## src/rtl/id_issue_latch.sv

```systemverilog
// id_issue_latch: ID->EXE pipeline register with a configurable-depth drain sequencer for serialising instructions.
// Define ID_ISSUE_PERFCNT_EN to add the perf_bubbles/perf_serial saturating counters.
module id_issue_latch #(
    parameter int DATA_W      = 32,
    parameter int CTRL_W      = 6,
    parameter int DRAIN_DEPTH = 3
) (
    input  logic              CLK,
    input  logic              RESET,
    input  logic [DATA_W-1:0] in_instr,
    input  logic [DATA_W-1:0] in_pc,
    input  logic [DATA_W-1:0] in_opa,
    input  logic [DATA_W-1:0] in_opb,
    input  logic [DATA_W-1:0] in_memdata,
    input  logic [4:0]        in_rega,
    input  logic [4:0]        in_regb,
    input  logic [4:0]        in_wreg,
    input  logic              in_regwrite,
    input  logic              in_memread,
    input  logic              in_memwrite,
    input  logic [CTRL_W-1:0] in_ctrl,
    input  logic [4:0]        in_shamt,
    input  logic              in_serial,
    input  logic              in_notify,
    input  logic              fwd_stall,
    input  logic              flush,
    output logic [DATA_W-1:0] out_instr,
    output logic [DATA_W-1:0] out_pc,
    output logic [DATA_W-1:0] out_opa,
    output logic [DATA_W-1:0] out_opb,
    output logic [DATA_W-1:0] out_memdata,
    output logic [4:0]        out_rega,
    output logic [4:0]        out_regb,
    output logic [4:0]        out_wreg,
    output logic              out_regwrite,
    output logic              out_memread,
    output logic              out_memwrite,
    output logic [CTRL_W-1:0] out_ctrl,
    output logic [4:0]        out_shamt,
    output logic              sys_pulse,
    output logic              want_freeze,
`ifdef ID_ISSUE_PERFCNT_EN
    output logic [31:0]       perf_bubbles,
    output logic [15:0]       perf_serial,
`endif
    output logic              busy
);

    typedef enum logic [1:0] {S_IDLE, S_DRAIN, S_NOTIFY} state_t;

    state_t     r_state, w_next;
    logic [2:0] r_cnt, w_cnt_next;
    logic       r_notify, w_notify_next;
    logic       w_bubble, w_serial_pass, w_sys_next, w_keep;

    always_comb begin
        w_next        = r_state;
        w_cnt_next    = r_cnt;
        w_notify_next = r_notify;
        w_bubble      = 1'b1;
        w_serial_pass = 1'b0;
        case (r_state)
            S_IDLE: begin
                if (!flush && !fwd_stall) begin
                    w_bubble = 1'b0;
                    if (in_serial) begin
                        w_serial_pass = 1'b1;
                        w_notify_next = in_notify;
                        w_cnt_next    = 3'(DRAIN_DEPTH - 1);
                        w_next        = S_DRAIN;
                    end
                end
            end
            S_DRAIN: begin
                if (flush) begin
                    w_next        = S_IDLE;
                    w_cnt_next    = 3'd0;
                    w_notify_next = 1'b0;
                end else if (r_cnt == 3'd0) begin
                    w_next = S_NOTIFY;
                end else begin
                    w_cnt_next = r_cnt - 3'd1;
                end
            end
            default: begin
                w_next        = S_IDLE;
                w_notify_next = 1'b0;
            end
        endcase
    end

    // A flush arriving in NOTIFY cancels the syscall request as well.
    assign w_sys_next  = (r_state == S_NOTIFY) && r_notify && !flush;
    assign w_keep      = !w_bubble && !w_serial_pass;
    assign want_freeze = (fwd_stall || (in_serial && r_state == S_IDLE) || r_state == S_DRAIN)
                         && r_state != S_NOTIFY;
    assign busy        = r_state != S_IDLE;

    always_ff @(posedge CLK or negedge RESET) begin
        if (!RESET) begin
            r_state      <= S_IDLE;
            r_cnt        <= 3'd0;
            r_notify     <= 1'b0;
            sys_pulse    <= 1'b0;
            out_instr    <= '0;
            out_pc       <= '0;
            out_opa      <= '0;
            out_opb      <= '0;
            out_memdata  <= '0;
            out_rega     <= '0;
            out_regb     <= '0;
            out_wreg     <= '0;
            out_regwrite <= 1'b0;
            out_memread  <= 1'b0;
            out_memwrite <= 1'b0;
            out_ctrl     <= '0;
            out_shamt    <= '0;
        end else begin
            r_state      <= w_next;
            r_cnt        <= w_cnt_next;
            r_notify     <= w_notify_next;
            sys_pulse    <= w_sys_next;
            if (!w_bubble)
                out_pc <= in_pc;
            out_instr    <= w_bubble ? '0 : in_instr;
            out_opa      <= w_bubble ? '0 : in_opa;
            out_opb      <= w_bubble ? '0 : in_opb;
            out_memdata  <= w_bubble ? '0 : in_memdata;
            out_rega     <= w_bubble ? '0 : in_rega;
            out_regb     <= w_bubble ? '0 : in_regb;
            out_wreg     <= w_bubble ? '0 : in_wreg;
            out_ctrl     <= w_bubble ? '0 : in_ctrl;
            out_shamt    <= w_bubble ? '0 : in_shamt;
            out_regwrite <= w_keep && in_regwrite && in_wreg != 5'd0;
            out_memread  <= w_keep && in_memread;
            out_memwrite <= w_keep && in_memwrite;
        end
    end

`ifdef ID_ISSUE_PERFCNT_EN
    always_ff @(posedge CLK or negedge RESET) begin
        if (!RESET) begin
            perf_bubbles <= '0;
            perf_serial  <= '0;
        end else begin
            if (w_bubble && perf_bubbles != '1)
                perf_bubbles <= perf_bubbles + 32'd1;
            if (w_serial_pass && perf_serial != '1)
                perf_serial <= perf_serial + 16'd1;
        end
    end
`endif

endmodule

```

## config.mk

```make
export PLATFORM = asap7
export DESIGN_NAME = id_issue_latch
export DESIGN_NICKNAME = d
export VERILOG_FILES = /design/src/rtl/id_issue_latch.sv
export SDC_FILE = /design/constraint.sdc
export NUM_CORES = 1
export LEC_CHECK = 0
export BUFFER_PORTS_ARGS = -buffer_cell BUFx2_ASAP7_75t_R
export CAP_MARGIN = 20
export CORE_ASPECT_RATIO = 2
export CORE_MARGIN = 1.5
export CORE_UTILIZATION = 52
export CORNER = BC
export DETAILED_ROUTE_END_ITERATION = 6
export GPL_ROUTABILITY_DRIVEN = 1
export PLACE_DENSITY = 0.87
export SYNTH_ARGS = -nofsm -noshare
export SYNTH_HDL_FRONTEND = slang
export SYNTH_SLANG_ARGS = --single-unit
```

## constraint.sdc

```tcl
# times in ps, capacitances in fF
create_clock -name CLK -period 403 [get_ports CLK]
set_input_delay 80.6 -clock CLK [delete_from_list [all_inputs] [get_ports CLK]]
set_output_delay 80.6 -clock CLK [all_outputs]
set_load 10 [all_outputs]
```

Word-level counts from Yosys, hierarchy flattened

Index checks and enable logic that the tools add are counted.

Bits in registers: 196
Output and inout bits: 192

Add/sub/neg operators: 1
Eq/ne operators: 8
Muxes and demuxes: 28
Reductions and logical operators: 24

Operators with widths:

| kind                | number |
|---|---|
| $mux 32             | 4 |
| $mux 5              | 4 |
| $mux 3              | 4 |
| $logic_and 1x1->1   | 10 |
| $mux 1              | 8 |
| $mux 2              | 4 |
| $ne 2x2->1 const B  | 4 |
| $mux 6              | 1 |
| $ne 3x3->1 const B  | 2 |
| $pmux 3 s2          | 1 |
| $reduce_and 3->1    | 2 |
| $reduce_bool 5->1   | 1 |
| $logic_not 1->1     | 4 |
| $pmux 2 s2          | 1 |
| $reduce_and 4->1    | 1 |
| $reduce_bool 2->1   | 2 |
| $logic_not 3->1     | 1 |
| $sub 3x1->3 const B | 1 |
| $eq 2x1->1 const B  | 1 |
| $eq 2x2->1 const B  | 1 |
| $logic_not 2->1     | 1 |
| $logic_or 1x1->1    | 2 |
| $pmux 1 s2          | 1 |

Depth between registers and ports, before layout

Gate-level depths: netlist of the first run.

Word-level depth: 8
Gate-level depth with buffers: 6

Worst setup path before layout of the first run

No wires, ideal clock.

Path kind: in2out
Start: input in_serial
End: output want_freeze
Arrival: 125.2 ps
Required time: 322.4 ps
Setup slack: 197.2 ps
Cell stages on the path: 2
Cell sequence: OR3x1 > AND2x2

Cells in the longest elaborated chain, start to end: 4

RTL lines:

| what                          | RTL line | text |
|---|---|---|
| start: declaration            | 23       | `input logic in_serial,` |
| $logic_and 1x1->1             | 95       | `assign want_freeze = (fwd_stall \|\| (in_serial && r_state == S_IDLE) \|\| r_state == S_DRAIN)` |
| $logic_or 1x1->1 (2 in a row) | 95       |  |
| $logic_and 1x1->1             | 96       | `&& r_state != S_NOTIFY;` |
| end: declaration              | 41       | `output logic want_freeze,` |

No other way between the ends.

Worst setup path after layout of the first run

Start: register r_state[0]
End: output want_freeze

Cells in the longest elaborated chain, start to end: 5
Elaborated cells on any way between the ends: 7
Classes of those cells: eq/ne (2); reduce/logical (5)

RTL lines:

| what                          | RTL line | text |
|---|---|---|
| start: declaration            | 51       | `state_t r_state, w_next;` |
| start signal: assignment      | 119      | `r_state <= w_next;` |
| $logic_not 2->1               | 95       |  |
| $logic_and 1x1->1             | 95       |  |
| $logic_or 1x1->1 (2 in a row) | 95       |  |
| $logic_and 1x1->1 *           | 96       |  |

Every way passes the cells marked *; elsewhere a longest branch is shown, timed or not.

==> flow_summary_export.csv, run 1 <==
group,metric,value,unit
detailed_routing,wl,2703,um
setup_path,endpoint_kind,"output port",
global_routing,grt_pass1_wl,4032,um
setup_path,critPathMaxFanout,7,
setup_path,regToRegStartpoint,"r_state[1]$_DFFE_PN0P_",
placement,place_hpwl,2289,um
timing,fin_crit_sh,0.7138,
final_layout,layout-drive-gt1-share,0.4649,
detailed_routing,drt_pass1_iterations,4,
timing,setup_slack,115.3,ps
die,placementRows,74,
setup_path,critical_path_depth,4,
final_layout,num-fill-cells,966,
setup_path,cp-startpoint,"r_state[0]$_DFFE_PN0P_",
timing,finClkSkew,3.416,ps
timing,rsz0062_at_grt,"false",
timing,setup_tns,0,ps
timing,slew_headroom,0.3017,
setup_path,reg2reg_slack,151,ps
setup_path,critPathTopFamily,"flip-flops",
clock_network,insertion_delay,63,ps
die,fp.dieH,23.35,um
setup_path,rr_worst_depth,3,
final_layout,final_cell_mix,"BUFx2 (387), INVx1 (202), DFFASRHQNx1 (196), TIEHIx1 (196), AND2x2 (158)",
setup_path,path_cells,"INVx1, OR3x1, AND2x2, BUFx2",
timing,whs,26.35,ps
setup_path,crit_buf_inv,2,
logic_synthesis,ys_seq_elements,196,
clock_network,cts_tree,"done",
power,vdd_ir_drop_max,0.005604,V
setup_path,arrival,207,ps
timing,maxSlewViolCount,0,
run_status,outcome,"complete, no violations",
die,io_pins,387,
power,p_per_area,10860,mW/mm2
die,core_area,202.8,um2
global_routing,grt-ovfl-total,0,
setup_path,cp-start-kind,"flip-flop",
placement,io_buffer_count,386,
global_routing,grt_max_degree,91,
timing,fmax,3.476,GHz
detailed_routing,via_count,7387,
detailed_routing,drt_iter0_drc,165,
clock_network,cts-root-buf,"BUFx4",
die,start_util,0.5308,
timing,tightest_slew,223.4,ps
clock_network,cts_buffers,17,
detailed_routing,wl_per_cell,1.908,um
clock_network,clk_pin_slew,14,ps
final_layout,final_util,0.7521,
clock_network,htreeDepth,4,
power,power_leakage,67.56,nW
die,die_w,13.18,um
final_layout,seqCellArea,74.30,um2
logic_synthesis,syn_area_per_cell,0.1600,um2
clock_network,cts_hold_buf,0,
detailed_routing,m3_length,1221,um
detailed_routing,drc_errors,0,
final_layout,layout_commonest_cell,"BUFx2",
placement,pre_cts_ws,135.3,ps
final_layout,syn_to_final_growth,41.68,%
detailed_routing,wl_m4,415,um
hold_path,hold_depth,2,
setup_path,slowest_delay,58,ps
setup_path,critPathKind,"reg2out",
setup_path,slowest_stage,"DFFASRHQNx1",
final_layout,antenna_cells,0,
setup_path,worstPathRequired,322,ps
global_routing,first_global_vias,7458,
hold_path,hold_class,"in2reg",
timing,setup_violations,0,
hold_path,worstHoldStart,"in_memwrite",
detailed_routing,final_antenna_net_count,0,
final_layout,fin_nets,1451,
detailed_routing,viasPerCell,5.213,
detailed_routing,m2Wirelength,715,um
placement,place_inst,1385,
final_layout,multi_input_area,22.15,um2
clock_network,clock_path_buffers,2,
clock_network,post-cts-setup-buffer-count,0,
logic_synthesis,ys_seq_area_frac,0.6900,
logic_synthesis,ys_types,22,
clock_network,clock-sinks,196,
placement,gp_congestion,0.5521,
logic_synthesis,yosys_warnings,1,
timing,timing.final.crit_period,287.7,ps
timing,hold_violations,0,
clock_network,ctsResizeCount,0,
die,die_area,307.6,um2
logic_synthesis,synthesis.instances,673,
global_routing,grtUsageTotal,0.1073,
final_layout,final_cells,1417,
run,maxCapViolations,0,
logic_synthesis,syn_area,107.7,um2
## logic make-up after synthesis
family | after synthesis | share of synthesized area
XOR/XNOR | 1 | 0.001490
AND/OR/NAND/NOR | 206 | 0.1686
AO/OA/AOI/OAI | 42 | 0.03561
buffers and inverters | 227 | 0.1039
other | 1 | 0.0004062
flip-flops | 196 | 0.6900
## flip-flops by register name, indices dropped and copies added, names as in the netlist
| name | count |
|---|---|
| out_regwrite | 1 |
| out_wreg | 5 |
| out_instr | 32 |
| r_notify | 1 |
| out_shamt | 5 |
| out_regb | 5 |
| sys_pulse | 1 |
| out_rega | 5 |
| out_memread | 1 |
| out_memdata | 32 |
| out_opa | 32 |
| r_cnt | 3 |
| out_opb | 32 |
| out_ctrl | 6 |
| out_memwrite | 1 |
| out_pc | 32 |
| r_state | 2 |
## layer usage
layer / part of all wire / track usage
M2: 0.26 / 0.1766
M3: 0.45 / 0.2072
M4: 0.15 / 0.07369
M5: 0.13 / 0.07806
M6: 0 / 0
M7: 0 / 0
## synthesized netlist by cell type
master | instances | area, um2
AND2x2 | 158 | 13.82
AND3x1 | 5 | 0.4374
AND4x1 | 3 | 0.3062
AND4x2 | 1 | 0.1166
AO21x1 | 36 | 3.149
AO221x1 | 1 | 0.1458
AOI21x1 | 1 | 0.1166
BUFx12f | 1 | 0.2624
BUFx2 | 7 | 0.5103
BUFx3 | 15 | 1.312
BUFx4f | 1 | 0.1166
BUFx6f | 1 | 0.1458
DFFASRHQNx1 | 196 | 74.30
INVx1 | 202 | 8.835
NOR2x1 | 33 | 2.887
OA211x2 | 1 | 0.1166
OA21x2 | 3 | 0.3062
OR3x1 | 3 | 0.2624
OR4x1 | 2 | 0.2041
OR5x1 | 1 | 0.1166
TIEHIx1 | 1 | 0.04374
XOR2x2 | 1 | 0.1604
## final cells by class
cell class,count,share of cell area
inverters,202,0.05792
flip-flops and latches,196,0.4870
repair buffers,394,0.1911
clock buffers,23,0.02915
multi-input cells,249,0.1452
clock inverters,9,0.005065
tie cells,196,0.05620
well taps,148,0.02829
## path summary, 6_finish.rpt
kind | end
max in group asynchronous | out_opb[15]$_DFF_PN0_
min in group asynchronous | out_memdata[11]$_DFF_PN0_
hold / removal | out_memwrite$_DFF_PN0_
setup reg to reg | out_instr[0]$_DFF_PN0_
setup / recovery | want_freeze
hold reg to reg | sys_pulse$_DFF_PN0_
## through the flow
stage | power [mW] | area, um2
6_report | 1.657 | 152.6
5_1_grt | 1.704 | 152.6
4_1_cts | 1.664 | 152.6
3_5_place_dp | 1.084 | 147.3
3_3_place_gp | 1.078 | 147.3
2_1_floorplan | 0.9468 | 116.2
## where the power goes
group	switching (mW)	internal, mW	leakage, nW	total, mW
sequential	0.0353	0.557	20.7	0.593
combinational	0.322	0.159	42.1	0.480
clock	0.264	0.320	4.78	0.585
total	0.621	1.04	67.6	1.66
Power figures use the tool's default switching activity.
==> inputs of run 2 (changes only) <==
--- a/config.mk
+++ b/config.mk
@@ -9,11 +9,11 @@
 export CAP_MARGIN = 20
 export CORE_ASPECT_RATIO = 2
 export CORE_MARGIN = 1.5
-export CORE_UTILIZATION = 52
+export CORE_UTILIZATION = 48
 export CORNER = BC
 export DETAILED_ROUTE_END_ITERATION = 6
 export GPL_ROUTABILITY_DRIVEN = 1
-export PLACE_DENSITY = 0.87
+export PLACE_DENSITY = 0.81
 export SYNTH_ARGS = -nofsm -noshare
 export SYNTH_HDL_FRONTEND = slang
 export SYNTH_SLANG_ARGS = --single-unit
==> constraint.sdc (replaced) <==
# times in ps, capacitances in fF
create_clock -name CLK -period 270 [get_ports CLK]
set_input_delay 54 -clock CLK [delete_from_list [all_inputs] [get_ports CLK]]
set_output_delay 54 -clock CLK [all_outputs]
set_load 10 [all_outputs]
==> run 2 against run 1 <==
  * Worst setup slack got worse by 100 ps
  * Clock power up 48%
  * Largest cell class unchanged
  * Wire length is 15% higher
  * Global-route usage fell by 0.39 points
  * Sequential power is 49% higher
  * Count of clock-buffer cells in the layout down 1
  * Critical path depth unchanged
  * Register-to-register slack got worse by 86 ps
  * Die area grew 6.8%
  * Via count rose by 18%
  * Total power up 53%
==> flow_summary_export.csv, run 2 (synthesis results as in run 1) <==
group,metric,value,unit
setup_path,critPathKind,"reg2out",
setup_path,arrival,205,ps
die,io_pins,387,
setup_path,worstPathRequired,216,ps
final_layout,layout-drive-gt1-share,0.5314,
clock_network,cts_tree,"done",
setup_path,cp-start-kind,"flip-flop",
timing,hold_violations,0,
clock_network,htreeDepth,4,
clock_network,clk_pin_slew,15,ps
setup_path,endpoint_kind,"output port",
final_layout,seqCellArea,74.30,um2
power,power_leakage,75.29,nW
timing,tightest_slew,106.8,ps
detailed_routing,via_count,8688,
placement,io_buffer_count,386,
die,die_w,13.59,um
clock_network,post-cts-setup-buffer-count,0,
timing,fin_crit_sh,0.9610,
detailed_routing,drt_pass1_iterations,4,
die,fp.dieH,24.18,um
detailed_routing,final_antenna_net_count,0,
clock_network,ctsResizeCount,0,
global_routing,grt_pass1_wl,4238,um
clock_network,cts-root-buf,"BUFx4",
die,core_area,221.8,um2
global_routing,grt-ovfl-total,0,
timing,maxSlewViolCount,0,
final_layout,multi_input_area,22.15,um2
clock_network,cts_buffers,17,
die,die_area,328.6,um2
final_layout,layout_commonest_cell,"BUFx2",
detailed_routing,drc_errors,0,
detailed_routing,wl_per_cell,1.937,um
timing,slew_headroom,0.6662,
detailed_routing,viasPerCell,5.413,
power,vdd_ir_drop_max,0.009267,V
setup_path,rr_worst_depth,3,
clock_network,clock_path_buffers,2,
hold_path,hold_class,"in2reg",
final_layout,num-fill-cells,903,
final_layout,fin_nets,1631,
detailed_routing,drt_iter0_drc,148,
timing,setup_tns,0,ps
clock_network,cts_hold_buf,70,
clock_network,clock-sinks,196,
clock_network,insertion_delay,63,ps
global_routing,grt_max_degree,72,
timing,setup_violations,0,
placement,gp_congestion,0.5615,
run_status,outcome,"complete, no violations",
run,maxCapViolations,0,
timing,rsz0062_at_grt,"false",
die,placementRows,78,
global_routing,grtUsageTotal,0.1034,
power,p_per_area,15210,mW/mm2
hold_path,hold_depth,2,
global_routing,first_global_vias,7772,
die,start_util,0.4855,
timing,finClkSkew,3.852,ps
timing,timing.final.crit_period,259.5,ps
timing,fmax,3.854,GHz
final_layout,final_cell_mix,"BUFx2 (565), INVx1 (202), DFFASRHQNx1 (196), TIEHIx1 (196), AND2x2 (158)",
placement,place_hpwl,2230,um
final_layout,syn_to_final_growth,54.60,%
setup_path,critPathMaxFanout,7,
timing,whs,4.253,ps
detailed_routing,wl,3109,um
final_layout,antenna_cells,0,
==> run 2: cell count changes in the layout (fill, tap and decap cells not counted), sizes merged <==
cell     previous run  this run
INV               211       209
CKINVDC             0         3
BUF               417       596
==> run 2: worst max-delay path: stages, from the launching register on <==
cell,delay [ps]
DFFASRHQNx1,57
INVx1,21
OR3x1,23
AND2x2,15
BUFx2,25
==> run 2: metal layers <==
| layer | track usage | vias up | wire (um) |
|---|---|---|---|
| M4 | 0.09205 | 127 | 680 |
| M7 | 0 | - | 0 |
| M1 | - | 3200 | - |
| M3 | 0.1900 | 895 | 1414 |
| M2 | 0.2078 | 4464 | 888 |
| M5 | 0.02803 | 2 | 124 |
| M6 | 0 | 0 | 0 |
==> run 2: area by class of cell <==
type | count | area share
tie | 196 | 0.05150
timing repair buffer | 574 | 0.2542
clock buffer | 22 | 0.02461
tap | 156 | 0.02733
inverter | 202 | 0.05308
sequential | 196 | 0.4464
multi-input combinational | 249 | 0.1330
clock inverter | 10 | 0.009898
==> run 2: where the power goes <==
part	switching, mW	internal, mW	total [mW]
registers	0.0537	0.831	0.885
logic	0.505	0.279	0.784
clock network	0.418	0.445	0.863
total	0.976	1.56	2.53
==> run 2: final timing paths <==
path | start | endpoint | slack, ps
setup / recovery | r_state[0]$_DFFE_PN0P_ | want_freeze | 11
hold / removal | in_pc[0] | out_pc[0]$_DFFE_PN0N_ | 4
setup reg to reg | r_state[1]$_DFFE_PN0P_ | out_opb[12]$_DFF_PN0_ | 65
hold reg to reg | r_cnt[1]$_DFFE_PN0P_ | r_cnt[1]$_DFFE_PN0P_ | 48
max in group asynchronous | RESET | out_opb[5]$_DFF_PN0_ | 181
min in group asynchronous | RESET | out_pc[6]$_DFFE_PN0N_ | 4
==> run 2: stage by stage <==
step / std cells / setup WS, ps / cell area (um2) / util / total power, mW
after floorplan: 868 / 97.55 / 116.2 / - / 1.413
after global placement: 1395 / 61.20 / 147.7 / 0.6662 / 1.611
after detailed placement: 1395 / 60.98 / 147.7 / 0.6662 / 1.618
after CTS: 1497 / 10.92 / 158.6 / 0.7151 / 2.499
after global routing: 1605 / 1.864 / 166.5 / 0.7506 / 2.603
final: 1605 / 10.54 / 166.5 / 0.7506 / 2.532
==> inputs of run 3 (changes only) <==
--- a/config.mk
+++ b/config.mk
@@ -9,11 +9,12 @@
 export CAP_MARGIN = 20
 export CORE_ASPECT_RATIO = 2
 export CORE_MARGIN = 1.5
-export CORE_UTILIZATION = 48
+export CORE_UTILIZATION = 50
 export CORNER = BC
+export CTS_BUF_LIST = BUFx8_ASAP7_75t_R
 export DETAILED_ROUTE_END_ITERATION = 6
 export GPL_ROUTABILITY_DRIVEN = 1
-export PLACE_DENSITY = 0.81
+export PLACE_DENSITY = 0.84
 export SYNTH_ARGS = -nofsm -noshare
 export SYNTH_HDL_FRONTEND = slang
 export SYNTH_SLANG_ARGS = --single-unit
==> run 3 against run 2 <==
  * Clock skew rose by 1.5 ps
  * Via count decreased by 14%
  * Core utilization shrank 2.8 points
  * Critical path depth stayed put
  * Global-route usage hardly changed
  * Flip-flop and latch count unchanged
  * Register-to-register slack got worse by 3 ps
  * Largest cell class unchanged
  * Maximum frequency grew 4.1%
  * Total power shrank 8.4%
  * Cell area down 8.1%
  * Die area fell by 3.3%
==> flow_summary_export.csv, run 3 (synthesis results as in run 1) <==
group,metric,value,unit
timing,finClkSkew,5.336,ps
die,die_w,13.38,um
placement,place_hpwl,2308,um
clock_network,htreeDepth,4,
final_layout,antenna_cells,0,
die,fp.dieH,23.75,um
final_layout,stdcell_area,152.9,um2
power,power_leakage,67.54,nW
timing,setup_violations,0,
setup_path,cp-startpoint,"r_state[0]$_DFFE_PN0P_",
setup_path,critPathMaxFanout,7,
power,vdd_ir_drop_max,0.008559,V
global_routing,grtUsageTotal,0.1037,
final_layout,final_cells,1431,
detailed_routing,drt_iter0_drc,140,
setup_path,worstPathRequired,216,ps
global_routing,first_global_vias,7509,
die,core_area,211.6,um2
setup_path,critPathKind,"reg2out",
die,io_pins,387,
clock_network,clk_pin_slew,16,ps
timing,tightest_slew,163.3,ps
timing,rsz0062_at_grt,"false",
setup_path,endpoint_kind,"output port",
detailed_routing,wl,2716,um
detailed_routing,viasPerCell,5.225,
final_layout,final_util,0.7227,
timing,fin_crit_sh,0.9231,
final_layout,syn_to_final_growth,42.04,%
timing,fmax,4.012,GHz
setup_path,cp-start-kind,"flip-flop",
timing,setup_tns,0,ps
clock_network,cts_tree,"done",
die,placementRows,76,
clock_network,cts-root-buf,"BUFx8",
detailed_routing,final_antenna_net_count,0,
clock_network,cts_hold_buf,0,
final_layout,layout-drive-gt1-share,0.4676,
clock_network,clock_path_buffers,2,
clock_network,clock-sinks,196,
timing,timing.final.crit_period,249.2,ps
die,die_area,317.7,um2
timing,maxSlewViolCount,0,
hold_path,hold_class,"in2async",
global_routing,grt_max_degree,53,
final_layout,layout_commonest_cell,"BUFx2",
detailed_routing,m2Wirelength,730,um
setup_path,arrival,195,ps
power,finalPower,2.320,mW
placement,gp_congestion,0.5676,
clock_network,ctsResizeCount,0,
global_routing,grt-ovfl-total,0,
placement,io_buffer_count,386,
final_layout,fin_nets,1461,
detailed_routing,wl_per_cell,1.898,um
detailed_routing,via_count,7477,
clock_network,cts_buffers,17,
detailed_routing,drt_pass1_iterations,4,
timing,slew_headroom,0.4896,
timing,hold_violations,0,
placement,place_inst,1399,
final_layout,final_cell_mix,"BUFx2 (385), INVx1 (204), DFFASRHQNx1 (196), TIEHIx1 (196), AND2x2 (158)",
final_layout,num-fill-cells,1017,
detailed_routing,wl_m4,413,um
die,start_util,0.5087,
detailed_routing,m3_length,1204,um
clock_network,post-cts-setup-buffer-count,0,
run,maxCapViolations,0,
run_status,outcome,"complete, no violations",
setup_path,regToRegStartpoint,"r_state[0]$_DFFE_PN0P_",
global_routing,grt_pass1_wl,4034,um
placement,dpl_cell_area,148.7,um2
power,p_per_area,15170,mW/mm2
detailed_routing,drc_errors,0,
clock_network,insertion_delay,51,ps
==> run 3: cell types whose count changed in the layout (fill, tap and decap cells not counted) <==
cell	change
BUFx3	+1
INVx4	-1
BUFx10	-16
INVx1	+2
CKINVDCx5p33	-2
CKINVDCx6p67	-1
INVx2	+2
BUFx12	-1
INVx3	+4
BUFx2	-180
BUFx6f	+7
BUFx4	-1
BUFx8	+16
==> run 3: per-layer routing <==
metal  vias to the layer above  track usage  share of wire
M7                           -            0              0
M5                           4      0.08160           0.13
M4                         240      0.06733           0.15
M6                           2            0              0
M1                        2860            -              -
M2                        3749       0.1731           0.27
M3                         622       0.1963           0.44
==> run 3: area by class of cell <==
type,count,area (um2),share of cell area
clock inverter,14,1.064,0.006959
clock buffer,18,3.149,0.02059
multi-input combinational,249,22.15,0.1448
tie,196,8.573,0.05605
timing repair buffer,404,30.44,0.1990
tap,152,4.432,0.02898
inverter,202,8.835,0.05777
sequential,196,74.30,0.4858
==> run 3: final timing paths <==
check	endpoint	slack, ps	cells past startpoint
max in group asynchronous	out_shamt[3]$_DFF_PN0_	154	2
worst min register to register	sys_pulse$_DFF_PN0_	47	2
worst min-delay path	out_opa[30]$_DFF_PN0_	7	1
worst max register to register	out_opb[26]$_DFF_PN0_	62	3
worst max-delay path	want_freeze	21	4
min in group CLK	out_memwrite$_DFF_PN0_	12	2
==> run 3: per-stage QoR <==
| stage | hold WS [ps] | worst slack, ps |
|---|---|---|
| after floorplan | 37.10 | 97.55 |
| after global placement | 46.67 | 47.82 |
| after detailed placement | 47.33 | 47.71 |
| after CTS | 9.826 | 20.93 |
| after global routing | 5.204 | 15.51 |
| final | 7.236 | 20.77 |
==> run 3: critical path, cell delays in order (launching register included) <==
cell         delay [ps]
DFFASRHQNx1          57
INVx1                22
OR3x1                23
AND2x2               15
BUFx2                24
==> run 3: power by group <==
| part | leakage [nW] | internal, mW | switching (mW) |
|---|---|---|---|
| clock | 3.47 | 0.328 | 0.385 |
| combinational | 43.4 | 0.243 | 0.482 |
| sequential | 20.7 | 0.831 | 0.0511 |
